[src/rtl/miss_fill_sequencer.sv]
// miss_fill_sequencer
// Carries one cache miss from acceptance to line installation. A dirty
// victim is first written back beat by beat (read a word from the way
// array, then offer it to memory), then the new line is requested and
// its returned beats are streamed straight into the victim way. The
// sequence ends with a one-cycle tag/valid install pulse.
//
// Ports:
//   clk, reset          single clock, synchronous active-high reset
//   miss_*              miss request (valid/ready) with address and victim info
//   mem_req_*           line command to main memory (valid/ready)
//   mem_wdata_*         writeback beats to main memory (valid/ready)
//   mem_rdata_*         fill beats from main memory (valid only, no stall)
//   way_*               way array access: one-word read, one-word write
//   install_en/_tag     set tag and valid of way_sel
//   busy, fill_done     status; fill_done coincides with install_en
//   dbg_state           current FSM state for observation
//
// Handshakes: a transfer happens on a rising edge where valid and ready are
// both high; while valid is high and ready low the payload does not change
// and valid is not withdrawn. mem_rdata_valid has no ready: each valid cycle
// in FILL_DATA is one beat.
module miss_fill_sequencer #(
    parameter int NUM_WAYS      = 4,
    parameter int DATA_WIDTH    = 32,
    parameter int BLOCK_SIZE    = 32,
    parameter int ADDRESS_WIDTH = 32,
    localparam int WORDS = BLOCK_SIZE / (DATA_WIDTH / 8),
    localparam int OFF   = $clog2(BLOCK_SIZE),
    localparam int WB    = (WORDS > 1) ? $clog2(WORDS) : 1,
    localparam int WAYB  = $clog2(NUM_WAYS),
    localparam int TAGW  = ADDRESS_WIDTH - OFF
) (
    input  logic                     clk,
    input  logic                     reset,
    input  logic                     miss_valid,
    output logic                     miss_ready,
    input  logic [ADDRESS_WIDTH-1:0] miss_addr,
    input  logic [WAYB-1:0]          victim_way,
    input  logic                     victim_dirty,
    input  logic [ADDRESS_WIDTH-1:0] victim_addr,
    output logic                     mem_req_valid,
    input  logic                     mem_req_ready,
    output logic                     mem_req_write,
    output logic [ADDRESS_WIDTH-1:0] mem_req_addr,
    output logic                     mem_wdata_valid,
    input  logic                     mem_wdata_ready,
    output logic [DATA_WIDTH-1:0]    mem_wdata,
    input  logic                     mem_rdata_valid,
    input  logic [DATA_WIDTH-1:0]    mem_rdata,
    output logic [WAYB-1:0]          way_sel,
    output logic                     way_rd_en,
    output logic [WB-1:0]            way_word,
    input  logic [DATA_WIDTH-1:0]    way_rd_data,
    output logic                     way_wr_en,
    output logic [DATA_WIDTH-1:0]    way_wr_data,
    output logic                     install_en,
    output logic [TAGW-1:0]          install_tag,
    output logic                     busy,
    output logic                     fill_done,
    output logic [2:0]               dbg_state
);

    localparam logic [2:0] S_IDLE      = 3'd0;
    localparam logic [2:0] S_WB_REQ    = 3'd1;
    localparam logic [2:0] S_WB_RD     = 3'd2;
    localparam logic [2:0] S_WB_SEND   = 3'd3;
    localparam logic [2:0] S_FILL_REQ  = 3'd4;
    localparam logic [2:0] S_FILL_DATA = 3'd5;
    localparam logic [2:0] S_INSTALL   = 3'd6;

    localparam logic [WB-1:0] CNT_LAST = WB'(WORDS - 1);

    logic [2:0]            state_q, state_d;
    logic [WB-1:0]         cnt_q, cnt_d;
    logic [TAGW-1:0]       miss_tag_q, miss_tag_d;
    logic [TAGW-1:0]       victim_tag_q, victim_tag_d;
    logic [WAYB-1:0]       way_q, way_d;
    logic [DATA_WIDTH-1:0] wdata_q, wdata_d;
    // High in the first WB_SEND cycle: the way read data is only on
    // way_rd_data then, so it is forwarded directly and captured.
    logic                  fresh_q, fresh_d;

    // Only line addresses are kept; the byte offset bits never matter.
    logic unused_addr_bits;
    assign unused_addr_bits = ^{miss_addr[OFF-1:0], victim_addr[OFF-1:0]};

    always_comb begin
        state_d      = state_q;
        cnt_d        = cnt_q;
        miss_tag_d   = miss_tag_q;
        victim_tag_d = victim_tag_q;
        way_d        = way_q;
        wdata_d      = wdata_q;
        fresh_d      = 1'b0;
        case (state_q)
            S_IDLE: begin
                if (miss_valid) begin
                    miss_tag_d   = miss_addr[ADDRESS_WIDTH-1:OFF];
                    victim_tag_d = victim_addr[ADDRESS_WIDTH-1:OFF];
                    way_d        = victim_way;
                    cnt_d        = '0;
                    state_d      = victim_dirty ? S_WB_REQ : S_FILL_REQ;
                end
            end
            S_WB_REQ: begin
                if (mem_req_ready) state_d = S_WB_RD;
            end
            S_WB_RD: begin
                fresh_d = 1'b1;
                state_d = S_WB_SEND;
            end
            S_WB_SEND: begin
                if (fresh_q) wdata_d = way_rd_data;
                if (mem_wdata_ready) begin
                    if (cnt_q == CNT_LAST) begin
                        cnt_d   = '0;
                        state_d = S_FILL_REQ;
                    end else begin
                        cnt_d   = cnt_q + WB'(1);
                        state_d = S_WB_RD;
                    end
                end
            end
            S_FILL_REQ: begin
                if (mem_req_ready) state_d = S_FILL_DATA;
            end
            S_FILL_DATA: begin
                if (mem_rdata_valid) begin
                    if (cnt_q == CNT_LAST) begin
                        cnt_d   = '0;
                        state_d = S_INSTALL;
                    end else begin
                        cnt_d = cnt_q + WB'(1);
                    end
                end
            end
            S_INSTALL: state_d = S_IDLE;
            default:   state_d = S_IDLE;
        endcase
    end

    always_ff @(posedge clk) begin
        if (reset) begin
            state_q      <= S_IDLE;
            cnt_q        <= '0;
            miss_tag_q   <= '0;
            victim_tag_q <= '0;
            way_q        <= '0;
            wdata_q      <= '0;
            fresh_q      <= 1'b0;
        end else begin
            state_q      <= state_d;
            cnt_q        <= cnt_d;
            miss_tag_q   <= miss_tag_d;
            victim_tag_q <= victim_tag_d;
            way_q        <= way_d;
            wdata_q      <= wdata_d;
            fresh_q      <= fresh_d;
        end
    end

    always_comb begin
        miss_ready      = (state_q == S_IDLE);
        busy            = (state_q != S_IDLE);
        mem_req_valid   = (state_q == S_WB_REQ) || (state_q == S_FILL_REQ);
        mem_req_write   = (state_q == S_WB_REQ);
        mem_req_addr    = '0;
        if (state_q == S_WB_REQ)   mem_req_addr = {victim_tag_q, {OFF{1'b0}}};
        if (state_q == S_FILL_REQ) mem_req_addr = {miss_tag_q, {OFF{1'b0}}};
        mem_wdata_valid = (state_q == S_WB_SEND);
        mem_wdata       = '0;
        if (state_q == S_WB_SEND) mem_wdata = fresh_q ? way_rd_data : wdata_q;
        way_sel         = (state_q == S_IDLE) ? '0 : way_q;
        way_rd_en       = (state_q == S_WB_RD);
        way_word        = cnt_q;
        way_wr_en       = (state_q == S_FILL_DATA) && mem_rdata_valid;
        way_wr_data     = (state_q == S_FILL_DATA) ? mem_rdata : '0;
        install_en      = (state_q == S_INSTALL);
        fill_done       = (state_q == S_INSTALL);
        install_tag     = miss_tag_q;
        dbg_state       = state_q;
    end

endmodule

[config.mk]
export PLATFORM = asap7
export DESIGN_NAME = miss_fill_sequencer
export DESIGN_NICKNAME = d
export VERILOG_FILES = /design/src/rtl/miss_fill_sequencer.sv
export SDC_FILE = /design/constraint.sdc
export NUM_CORES = 1
export LEC_CHECK = 0
export BUFFER_PORTS_ARGS = -buffer_cell BUFx3_ASAP7_75t_R
export CAP_MARGIN = 10
export CELL_PAD_IN_SITES_DETAIL_PLACEMENT = 0
export CELL_PAD_IN_SITES_GLOBAL_PLACEMENT = 1
export CORE_UTILIZATION = 25
export CORNER = BC
export CTS_BUF_LIST = BUFx16f_ASAP7_75t_R
export DETAILED_ROUTE_END_ITERATION = 8
export PLACE_DENSITY = 0.64
export REMOVE_ABC_BUFFERS = 1
export SYNTH_ARGS = -nofsm -noshare
export SYNTH_HDL_FRONTEND = slang
export SYNTH_SLANG_ARGS = --single-unit
[constraint.sdc]
# times in ps, capacitances in fF
create_clock -name clk -period 290 [get_ports clk]
set_input_delay 14.5 -clock clk [delete_from_list [all_inputs] [get_ports clk]]
set_output_delay 14.5 -clock clk [all_outputs]
set_load 1 [all_outputs]
# [Yosys cells after proc, flatten, opt, wreduce, memory -nomap -nowiden]
# Cells that the tools add are included.
[totals] out_inout_bits=140 regBits=95 wordCells=50
[classes] n_eq_ne=13 addsub=1 mux=21 n_reduce_logical=8
[ops] cell="$mux 32" n=5
[ops] cell="$mux 3" n=12
[ops] cell="$pmux 3 s6" n=1
[ops] cell="$eq 3x3->1 const B" n=4
[ops] cell="$ne 2x2->1 const B" n=5
[ops] cell="$pmux 3 s3" n=1
[ops] cell="$eq 3x2->1 const B" n=2
[ops] cell="$reduce_and 6->1" n=1
[ops] cell="$reduce_bool 3->1" n=2
[ops] cell="$reduce_and 4->1" n=1
[ops] cell="$add 3x1->3 const B" n=1
[ops] cell="$eq 3x1->1 const B" n=1
[ops] cell="$logic_not 3->1" n=1
[ops] cell="$mux 2" n=1
[ops] cell="$ne 2x1->1 const B" n=1
[ops] cell="$reduce_and 2->1" n=1
[ops] cell="$logic_and 1x1->1" n=1
[ops] cell="$logic_or 1x1->1" n=1
[ops] cell="$mux 1" n=1

# [Logic depth before layout (Yosys ltp)]
# Gate-level depths: netlist of run 1.
[depth] depth_word=4 depth_mapped=7

# [Worst setup path after synthesis of run 1]
# Ideal clock, no wire load.
[synth_path] path_kind="reg-to-reg" start="reg state_q[0], in the netlist dbg_state[0]" end="reg state_q[0], in the netlist dbg_state[0]" synth_period_minus_slack_ps=181.8 setup_ps=15.0 path_stages_with_launch=7 arrival_time_ps=166.8 required_time_ps=275.0 path_slack_ps=108.2 cell_sequence="DFFHQNx1 -> BUFx6f -> OR4x1 -> AO22x2 -> AOI221x1 -> AND3x1 -> OA21x2"
[synth_between] elab_chain_cells=3 elab_cells_between_ends=14
[synth_rtl] element="from (decl)" line="74" rtl="logic [2:0] state_q, state_d;"
[synth_rtl] element="from (signal assigned)" line="153" rtl="state_q <= state_d;"
[synth_rtl] element="$eq 3x3->1 (tied with other cells)" line="96" rtl="case (state_q)"
[synth_rtl] element="$ne 2x2->1 (no source line) or $ne 2x1->1 (tied branches)"
[synth_rtl] element="$reduce_and 6->1 (no source line)"
# Parallel ways exist; a longest one is shown, timed or not.
# A chain may end at the register's enable or synchronous reset.

# [Final worst setup path of run 1]
[layout_path] start="reg state_q[2], in the netlist dbg_state[2]" end="out mem_wdata[28]"
[layout_between] elab_chain_cells=2
[layout_rtl] element="$eq 3x2->1" line="173" rtl="if (state_q == S_WB_SEND) mem_wdata = fresh_q ? way_rd_data : wdata_q;"
[layout_rtl] element="$mux 32" line="173"
[layout_rtl] element="to (decl)" line="48" rtl="output logic [DATA_WIDTH-1:0] mem_wdata,"
# Every way passes these cells.

==> results of run 1 <==
-- metal layers --
metal	share of wire (%)	track usage (%)	vias to the layer above
M3	45	13.5	382
M2	39	14.9	3425
M4	11	3.49	141
M6	0	0	0
M5	5.3	2.36	0
M1	-	-	2697
M7	0	0	-
-- final cells by class --
cell class / count / area [um^2] / share of cell area, %
Tap cell: 126 / 3.67 / 3.40
Inverter: 71 / 3.22 / 2.98
Sequential cell: 95 / 27.7 / 25.6
Clock inverter: 7 / 1.40 / 1.29
Clock buffer: 9 / 2.89 / 2.67
Multi-Input combinational cell: 380 / 38.4 / 35.5
Timing Repair Buffer: 363 / 30.7 / 28.4
Tie cell: 5 / 0.219 / 0.202
-- Yosys cell counts, drive strengths merged --
cell	count
AND2	99
AND3	7
AND4	2
AO21	92
AO22	2
AO221	1
AO32	2
AOI21	2
AOI211	2
AOI221	1
BUF	65
DFFHQN	95
INV	71
NAND2	33
NOR2	4
NOR3	1
OA21	5
OA211	88
OAI21	1
OAI22	28
OR2	2
OR3	6
OR4	2
TIELO	1
-- worst paths after layout --
check                                    start         endpoint  depth (start not counted)
worst max register to register    dbg_state[2]      wdata_q[30]                          5
worst max-delay path              dbg_state[2]    mem_wdata[28]                          6
worst min register to register     way_word[2]      way_word[2]                          1
worst min-delay path            victim_addr[8]  victim_tag_q[3]                          3
-- flip-flops by register name, summed over array words and instances (netlist names) --
name and count:
dbg_state 3, way_word 3, fresh_q 1, way_q 2, wdata_q 32, victim_tag_q 27, install_tag 27
-- where the power goes --
group | switching (mW) | internal, mW
clock network | 0.243 | 0.303
logic | 0.550 | 0.572
registers | 0.106 | 0.705
-- worst max-delay path, cell delays in order, from the launching register on --
cell and delay [ps]:
DFFHQNx1 67, INVx3 18, OR3x2 32, INVx3 21
BUFx3 33, AND2x2 19, BUFx3 12
-- cells by family after synthesis --
| family | synth area share (%) |
|---|---|
| compound gates | 32.7 |
| buf+inv | 11.8 |
| flops | 37.0 |
| other cells | 0.0584 |
| simple gates | 18.6 |
-- stage by stage --
stage	util (%)	power, mW
after floorplan	-	1.56
after global placement	33.1	1.93
after detailed placement	33.1	1.93
after CTS	36.8	2.50
after global routing	36.8	2.57
final	36.8	2.48
==> metrics.txt, run 1 <==
Hold Path Class in -> reg; count of hold-fix buffers inserted at cts 90; power per cell area 22900 nW/um^2; M4 Wirelength 232 um; die height 19.3 um; Setup TNS 0 ps; CTS buffer count 9; crit path time final 270 ps; WL/cell 2.05 um; fillers 1467; #FFs+latches synth 95; die area 373 um^2; commonest non-fill, non-tap cell in the layout BUFx3; top cell type's share of synthesized area 37.0%; final std cells w/o fill 1056; Req. time, crit path 276 ps; DP HPWL 1540 um; GR Overflow Total 0; Ys Warns 1; first-pass GRT wire length 3330 um; Overall Global Routing Usage 7.00%; # H-tree levels 3; Setup-failing EPs final 0; routed vias/inst 6.29; leakage 75.8 nW; R2R Setup Slk 47 ps; num ports 277; Post-CTS Setup Bufs 0; CP max FO 23; Setup CP Type reg -> out; PortBufs 261; WL M2 837 um; dominant cell type by area after synthesis DFFHQNx1; top cells by area, synth DFFHQNx1 37%, OA211x2 14%, AND2x2 12%; Peak VDD IR 5560 uV; post-route design area 108 um^2; M3 routed wirelength 985 um; First-pass DRT Iterations 3; post-route ant nets 0; commonest non-fill, non-tap cells in the layout 268 x BUFx3, 99 x AND2x2, 95 x DFFHQNx1; cell count after placement 950; post_cts resized 0; root buf cell BUFx16f; drt drc 0; synthesized area per cell 0.122 um^2; instance count of the mapped netlist 612; fin crit share 92.9%; vias in the first global route 6528; Slew @ Worst Pin 163 ps; clk_skew 3.25 ps; core area 294 um^2; gpl congestion 0.561; placed cell area 97.4 um^2; num rows 63; synth unique cells 32; total number of vias 6645; final-stage net count 1062; sequential share of the synthesized area 37.0%; TritonCTS clock tree built; number of DRC markers in iteration 0 165; Synth Cell Area 74.9 um^2; Initial Utilization 25.5%; Final Hold Vio Count 0; crit start category flip-flop; clock tree buffer depth 2; clock sinks 95; share of cells above drive strength 1 62.5%; Antenna Cells 0; final hold slack 4.32 ps; Max Freq 3710 MHz; Horiz. Die Dim 19.3 um; status completed; Final Max Tran Viols 0; total routed wirelength 2170 um; Worst-path clk slew 16 ps; Worst slew margin 49.2%; Place WS 50.1 ps; Max-cap violations 0; RSZ-0062 raised after global routing no; Worst setup EP type output pin; Area growth syn-to-layout 44.4%; Worst Slack Setup Final 20.5 ps; worst skew pair latency 39 ps; Critical Path AT 255 ps; largest net degree at the start of global routing 86
Power figures use the tool's default switching activity.
==> run 2: changes to the inputs <==
--- a/config.mk
+++ b/config.mk
@@ -9,11 +9,11 @@
 export CAP_MARGIN = 10
 export CELL_PAD_IN_SITES_DETAIL_PLACEMENT = 0
 export CELL_PAD_IN_SITES_GLOBAL_PLACEMENT = 1
-export CORE_UTILIZATION = 25
+export CORE_UTILIZATION = 39
 export CORNER = BC
 export CTS_BUF_LIST = BUFx16f_ASAP7_75t_R
 export DETAILED_ROUTE_END_ITERATION = 8
-export PLACE_DENSITY = 0.64
+export PLACE_DENSITY = 0.9
 export REMOVE_ABC_BUFFERS = 1
 export SYNTH_ARGS = -nofsm -noshare
 export SYNTH_HDL_FRONTEND = slang
==> metrics.txt, run 2 (synthesized netlist as in run 1, its figures left out) <==
gpl congestion 0.578 (was 0.561); sw frac 34.8% (was 36.3%); worst skew pair latency 38 ps (was 39 ps); highest-delay cell along the critical path DFFHQNx1 (unchanged); clk_skew 3.26 ps (was 3.25 ps); # H-tree levels 3 (unchanged); Hold Path Class in -> reg (unchanged); cell count after placement 927 (was 950); Hold Path Cell Cnt 4 (was 3); final-stage net count 1063 (was 1062); Pint 1.67 mW (was 1.58 mW); largest net degree at the start of global routing 66 (was 86); worst-path cell chain INVx3, OR3x2, INVx3, BUFx6f, AND2x2, BUFx3 (was INVx3, OR3x2, INVx3, BUFx3, AND2x2, BUFx3); reg2reg path depth 6 (was 5); Post-CTS Setup Bufs 0 (unchanged); Overall Global Routing Usage 9.62% (was 7.00%); crit path time final 272 ps (was 270 ps); WL/cell 1.95 um (was 2.05 um); Area growth syn-to-layout 44.3% (was 44.4%); TritonCTS clock tree built (unchanged); Max Freq 3680 MHz (was 3710 MHz); sequential share of power 31.9% (was 32.7%); Setup-failing EPs final 0 (unchanged); first-pass GRT wire length 3150 um (was 3330 um); final std cells w/o fill 1033 (was 1056); power per cell area 23700 nW/um^2 (was 22900 nW/um^2); Worst-path clk slew 11 ps (was 16 ps); CTS buffer count 9 (unchanged); RSZ-0062 raised after global routing no (unchanged); Worst path depth 6 (unchanged); commonest non-fill, non-tap cell in the layout BUFx3 (unchanged); Max-cap violations 0 (unchanged); Util after Layout 56.8% (was 36.8%); post-route ant nets 0 (unchanged); share of cells above drive strength 1 62.4% (was 62.5%); Place WS 60.1 ps (was 50.1 ps); CP delay by family, top buffers and inverters (unchanged); Antenna Cells 0 (unchanged); crit start category flip-flop (unchanged); commonest non-fill, non-tap cells in the layout 267 x BUFx3, 99 x AND2x2, 95 x DFFHQNx1 (was 268 x BUFx3, 99 x AND2x2, 95 x DFFHQNx1); final hold slack 4.88 ps (was 4.32 ps); die height 15.9 um (was 19.3 um); CP max FO 54 (was 23); Largest stage delay, worst path 66 ps (was 67 ps); Worst Slack Setup Final 18.3 ps (was 20.5 ps); Req. time, crit path 276 ps (about the same); GR Overflow Total 0 (unchanged); core area 190 um^2 (was 294 um^2); leakage 76.7 nW (was 75.8 nW); root buf cell BUFx16f (unchanged); drt drc 0 (unchanged); Most flops, register wdata_q (unchanged); Final Max Tran Viols 0 (unchanged); num rows 51 (was 63); Final Hold Vio Count 0 (unchanged); PortBufs 261 (unchanged); fin crit share 93.7% (was 92.9%); Critical Path AT 257 ps (was 255 ps); clock share of power 24.1% (was 22.1%); clock tree buffer depth 2 (unchanged); vias in the first global route 6695 (was 6528); status completed (unchanged); Buf+Inv Stages, Crit Path 4 (unchanged); most frequent CP cell INVx3; DP HPWL 1420 um (was 1540 um); Peak VDD IR 7680 uV (was 5560 uV); Comb pwr share 44.0% (was 45.2%); total number of vias 6797 (was 6645); num ports 277 (unchanged); Worst setup EP type output pin (unchanged); Slew @ Worst Pin 140 ps (was 163 ps); die area 252 um^2 (was 373 um^2); max FFs per register 32 (unchanged); Worst slew margin 56.3% (was 49.2%); clock sinks 95 (unchanged); total routed wirelength 2020 um (was 2170 um); Initial Utilization 39.4% (was 25.5%); P_sw 0.890 mW (was 0.899 mW); Horiz. Die Dim 15.9 um (was 19.3 um); First-pass DRT Iterations 4 (was 3); Setup CP Type reg -> out (unchanged); number of DRC markers in iteration 0 152 (was 165); routed vias/inst 6.58 (was 6.29)
## run 2: stage by stage
step	power, mW	TNS, ps	instance area, um^2
after floorplan	1.56	-4188	69.5
after global placement	1.92	0	96.9
after global routing	2.63	0	108
final	2.56	0	108
after CTS	2.56	0	108
after detailed placement	1.93	0	96.9
## run 2: layout make-up
| cell class | count | area [um^2] |
|---|---|---|
| multi-input cells | 380 | 38.4 |
| inverters | 71 | 3.21 |
| well taps | 102 | 2.97 |
| fillers | 975 | 82.2 |
| clock buffers | 12 | 3.85 |
| repair buffers | 364 | 30.9 |
| flip-flops and latches | 95 | 27.7 |
| clock inverters | 4 | 0.860 |
| tie cells | 5 | 0.219 |
## run 2: tightest hold or removal path, cell delays in order
cell and delay (ps):
BUFx2 10, BUFx3 11, BUFx2 12, AOI211x1 6
## run 2: power by group through the flow
| stage | Clock (mW) | Sequential (mW) | Combinational [mW] |
|---|---|---|---|
| 2_1_floorplan | 0 | 0.833 | 0.724 |
| 3_3_place_gp | 0 | 0.831 | 1.09 |
| 3_5_place_dp | 0 | 0.832 | 1.09 |
| 4_1_cts | 0.621 | 0.818 | 1.13 |
| 5_1_grt | 0.635 | 0.823 | 1.17 |
| 6_report | 0.617 | 0.817 | 1.13 |
## run 2: per-layer routing
metal | up-vias | routed length [um] | share of wire, % | GRT usage, %
M1 | 2699 | - | - | -
M2 | 3466 | 708 | 35 | 19.4
M3 | 460 | 941 | 47 | 19.3
M4 | 172 | 210 | 10 | 4.05
M5 | 0 | 156 | 7.7 | 4.36
M6 | 0 | 0 | 0 | 0
M7 | - | 0 | 0 | 0
## run 2: what timing repair did
| action | 4_1_cts | 5_1_grt |
|---|---|---|
| endpoints found under the setup margin | 0 | 0 |
| hold buffers | 90 | 0 |
| endpoints found under the hold margin | 89 | 0 |
| gates resized for setup | 0 | 0 |
## run 2: path summary, 6_finish.rpt
kind                start            end  slack (ps)
min                 reset    way_word[2]           5
max          dbg_state[2]  mem_wdata[14]          18
min reg2reg   way_word[2]    way_word[2]          46
max reg2reg  dbg_state[2]    wdata_q[26]          54
==> run 3: changes to the inputs <==
--- a/config.mk
+++ b/config.mk
@@ -5,10 +5,12 @@
 export SDC_FILE = /design/constraint.sdc
 export NUM_CORES = 1
 export LEC_CHECK = 0
+export ABC_AREA = 1
 export BUFFER_PORTS_ARGS = -buffer_cell BUFx3_ASAP7_75t_R
 export CAP_MARGIN = 10
 export CELL_PAD_IN_SITES_DETAIL_PLACEMENT = 0
 export CELL_PAD_IN_SITES_GLOBAL_PLACEMENT = 1
+export CORE_MARGIN = 1
 export CORE_UTILIZATION = 39
 export CORNER = BC
 export CTS_BUF_LIST = BUFx16f_ASAP7_75t_R
==> metrics.txt, run 3 <==
Peak VDD IR 7550 uV (was 7680 uV); Max Freq 3730 MHz (was 3680 MHz); synthesized area per cell 0.119 um^2 (was 0.122 um^2); Max-cap violations 0 (unchanged); Setup CP Type reg -> out (unchanged); Worst slew margin 54.1% (was 56.3%); Hold Path Class in -> reg (unchanged); P_sw 0.819 mW (was 0.890 mW); max FFs per register 32 (unchanged); clock sinks 95 (unchanged); gpl congestion 0.572 (was 0.578); Slew @ Worst Pin 147 ps (was 140 ps); Initial Utilization 39.4% (about the same); Comb pwr share 41.7% (was 44.0%); sequential share of the synthesized area 35.6% (was 37.0%); # H-tree levels 3 (unchanged); Most flops, register wdata_q (unchanged); post-synthesis async set-or-reset flop share 0% (unchanged); crit path time final 268 ps (was 272 ps); most common cell in the synthesized netlist INVx1 (was AND2x2); Final Max Tran Viols 0 (unchanged); sequential share of power 35.4% (was 31.9%); commonest non-fill, non-tap cell in the layout BUFx3 (unchanged); CP max FO 20 (was 54); clock tree buffer depth 2 (unchanged); die height 16.1 um (was 15.9 um); worst skew pair latency 37 ps (was 38 ps); post-route ant nets 0 (unchanged); top cells by area, synth DFFHQNx1 36%, NOR2x1 8.9%, OA211x2 8.4% (was DFFHQNx1 37%, OA211x2 14%, AND2x2 12%); Worst R2R Start dbg_state[1] (was dbg_state[2]); Area growth syn-to-layout 39.2% (was 44.3%); fin crit share 92.3% (was 93.7%); Main synth FF type DFFHQNx1 (unchanged); commonest non-fill, non-tap cells in the layout 267 x BUFx3, 104 x INVx1, 94 x DFFHQNx1 (was 267 x BUFx3, 99 x AND2x2, 95 x DFFHQNx1); Ys Warns 1 (unchanged); Worst path depth 6 (unchanged); clk_skew 2.27 ps (was 3.26 ps); Final Hold Vio Count 0 (unchanged); root buf cell BUFx16f (unchanged); post_cts resized 0 (unchanged); Synth Cell Area 77.9 um^2 (was 74.9 um^2); dominant cell type by area after synthesis DFFHQNx1 (unchanged); largest net degree at the start of global routing 60 (was 66); Horiz. Die Dim 16.1 um (was 15.9 um); routed vias/inst 6.05 (was 6.58); power per cell area 20800 nW/um^2 (was 23700 nW/um^2); most frequent CP cell BUFx3 (was INVx3); Util after Layout 54.8% (was 56.8%); M4 Wirelength 187 um (was 210 um); most common library cells after synthesis 103 x INVx1, 95 x DFFHQNx1, 79 x NOR2x1 (was 99 x AND2x2, 95 x DFFHQNx1, 92 x AO21x1); Buf+Inv Stages, Crit Path 3 (was 4); total routed wirelength 1890 um (was 2020 um); Pint 1.44 mW (was 1.67 mW); fillers 1062 (was 975); worst hold start reset (unchanged); Critical Path AT 253 ps (was 257 ps); synth unique cells 28 (was 32); RSZ-0062 raised after global routing no (unchanged); M3 routed wirelength 881 um (was 941 um); vias in the first global route 6151 (was 6695); first-pass GRT wire length 2960 um (was 3150 um); Worst-path clk slew 9 ps (was 11 ps); Worst setup EP type output pin (unchanged); sw frac 36.3% (was 34.8%); num rows 52 (was 51); final-stage net count 1082 (was 1063); Setup-failing EPs final 0 (unchanged); First-pass DRT Iterations 3 (was 4); total number of vias 6372 (was 6797); Overall Global Routing Usage 8.64% (was 9.62%); crit start category flip-flop (unchanged); CTS buffer count 9 (unchanged); highest-delay cell along the critical path DFFHQNx1 (unchanged); die area 260 um^2 (was 252 um^2); instance count of the mapped netlist 653 (was 612); Place WS 64.0 ps (was 60.1 ps); WL/cell 1.79 um (was 1.95 um); PortBufs 261 (unchanged); Hold Path Cell Cnt 3 (was 4); WL M2 697 um (was 708 um); worst-path cell chain INVx3, NAND2x2, NOR2x2, BUFx3, AND2x2, BUFx3 (was INVx3, OR3x2, INVx3, BUFx6f, AND2x2, BUFx3); Req. time, crit path 276 ps (about the same); reg2reg path depth 6 (unchanged); core area 198 um^2 (was 190 um^2); DP HPWL 1430 um (was 1420 um); leakage 74.2 nW (was 76.7 nW); crit path from dbg_state[1] (was dbg_state[2]); Largest stage delay, worst path 65 ps (was 66 ps); num ports 277 (unchanged); TritonCTS clock tree built (unchanged); #FFs+latches synth 95 (unchanged); status completed (unchanged); Worst Slack Setup Final 22.3 ps (was 18.3 ps); Antenna Cells 0 (unchanged); number of DRC markers in iteration 0 99 (was 152); CP delay by family, top simple AND/OR/NAND/NOR gates (was buffers and inverters); share of cells above drive strength 1 54.0% (was 62.4%); clock share of power 22.9% (was 24.1%); GR Overflow Total 0 (unchanged); top cell type's share of synthesized area 35.6% (was 37.0%); drt drc 0 (unchanged)
## run 3: changes by cell type after synthesis, moves of 6 or more
cell and change:
NOR2x1 +75, AO21x1 -59, AND2x2 -39, INVx1 +36, NAND2x1 +34, OA211x2 -32, OA21x2 +27, NAND3x1 +9
BUFx3 -7, OAI21x1 +7, AOI21x1 +6
## run 3: per-stage QoR
stage	TNS, ps	area (um^2)	hold WS, ps	total power [mW]	std cells
2_1_floorplan	-767	73.0	9.23	1.46	602
3_3_place_gp	0	101	29.1	1.73	981
3_5_place_dp	0	101	29.2	1.74	981
4_1_cts	0	108	0.377	2.26	1054
5_1_grt	0	108	0.205	2.32	1054
6_report	0	108	3.04	2.26	1054
## run 3: area by class of cell
cell class	count	area [um^2]	area share [%]
Tap cell	104	3.03	2.80
Clock inverter	7	0.802	0.740
Multi-Input combinational cell	395	40.3	37.1
Inverter	107	4.83	4.45
Sequential cell	95	27.7	25.6
Timing Repair Buffer	332	28.7	26.4
Clock buffer	9	2.89	2.66
Tie cell	5	0.219	0.202
## run 3: path summary, 6_finish.rpt
path / slack, ps / to
worst max-delay path: 22 / mem_wdata[9]
worst min-delay path: 3 / way_word[2]
worst max register to register: 67 / wdata_q[9]
worst min register to register: 53 / wdata_q[2]
## run 3: layer usage
layer / share of wire (%) / global-route usage [%] / vias to the layer above
M6: 0 / 0 / 0
M2: 37 / 18.0 / 3205
M1: - / - / 2640
M7: 0 / 0 / -
M4: 9.9 / 3.41 / 147
M5: 6.3 / 3.88 / 0
M3: 47 / 17.0 / 380
## run 3: tightest hold or removal path, cell delays in order
cell	delay, ps
BUFx2	10
BUFx3	16
AOI21x1	7
## run 3: power by group through the flow
stage	Sequential (mW)	Clock, mW	Combinational, mW
floorplan	0.813	0	0.649
global placement	0.813	0	0.920
detailed placement	0.813	0	0.923
CTS	0.800	0.520	0.944
global route	0.805	0.537	0.982
finish	0.799	0.515	0.941
## run 3: repair_timing
action,CTS,global route
hold buffers,57,0
hold endpoints to repair,62,0
setup buffers,0,0
## run 3: logic make-up (layout without fill, tap and decap cells)
kind of cell              after synthesis  in the layout  share of synthesized area [%]
DFF                                    95             95                           35.6
buffers and inverters                 162            455                           12.7
and+or+nand+nor                       228            228                           27.4
other                                   1              5                         0.0562
xor gates and xnor gates                2              2                          0.412
AOI/OAI and AO/OA                     165            165                           23.9
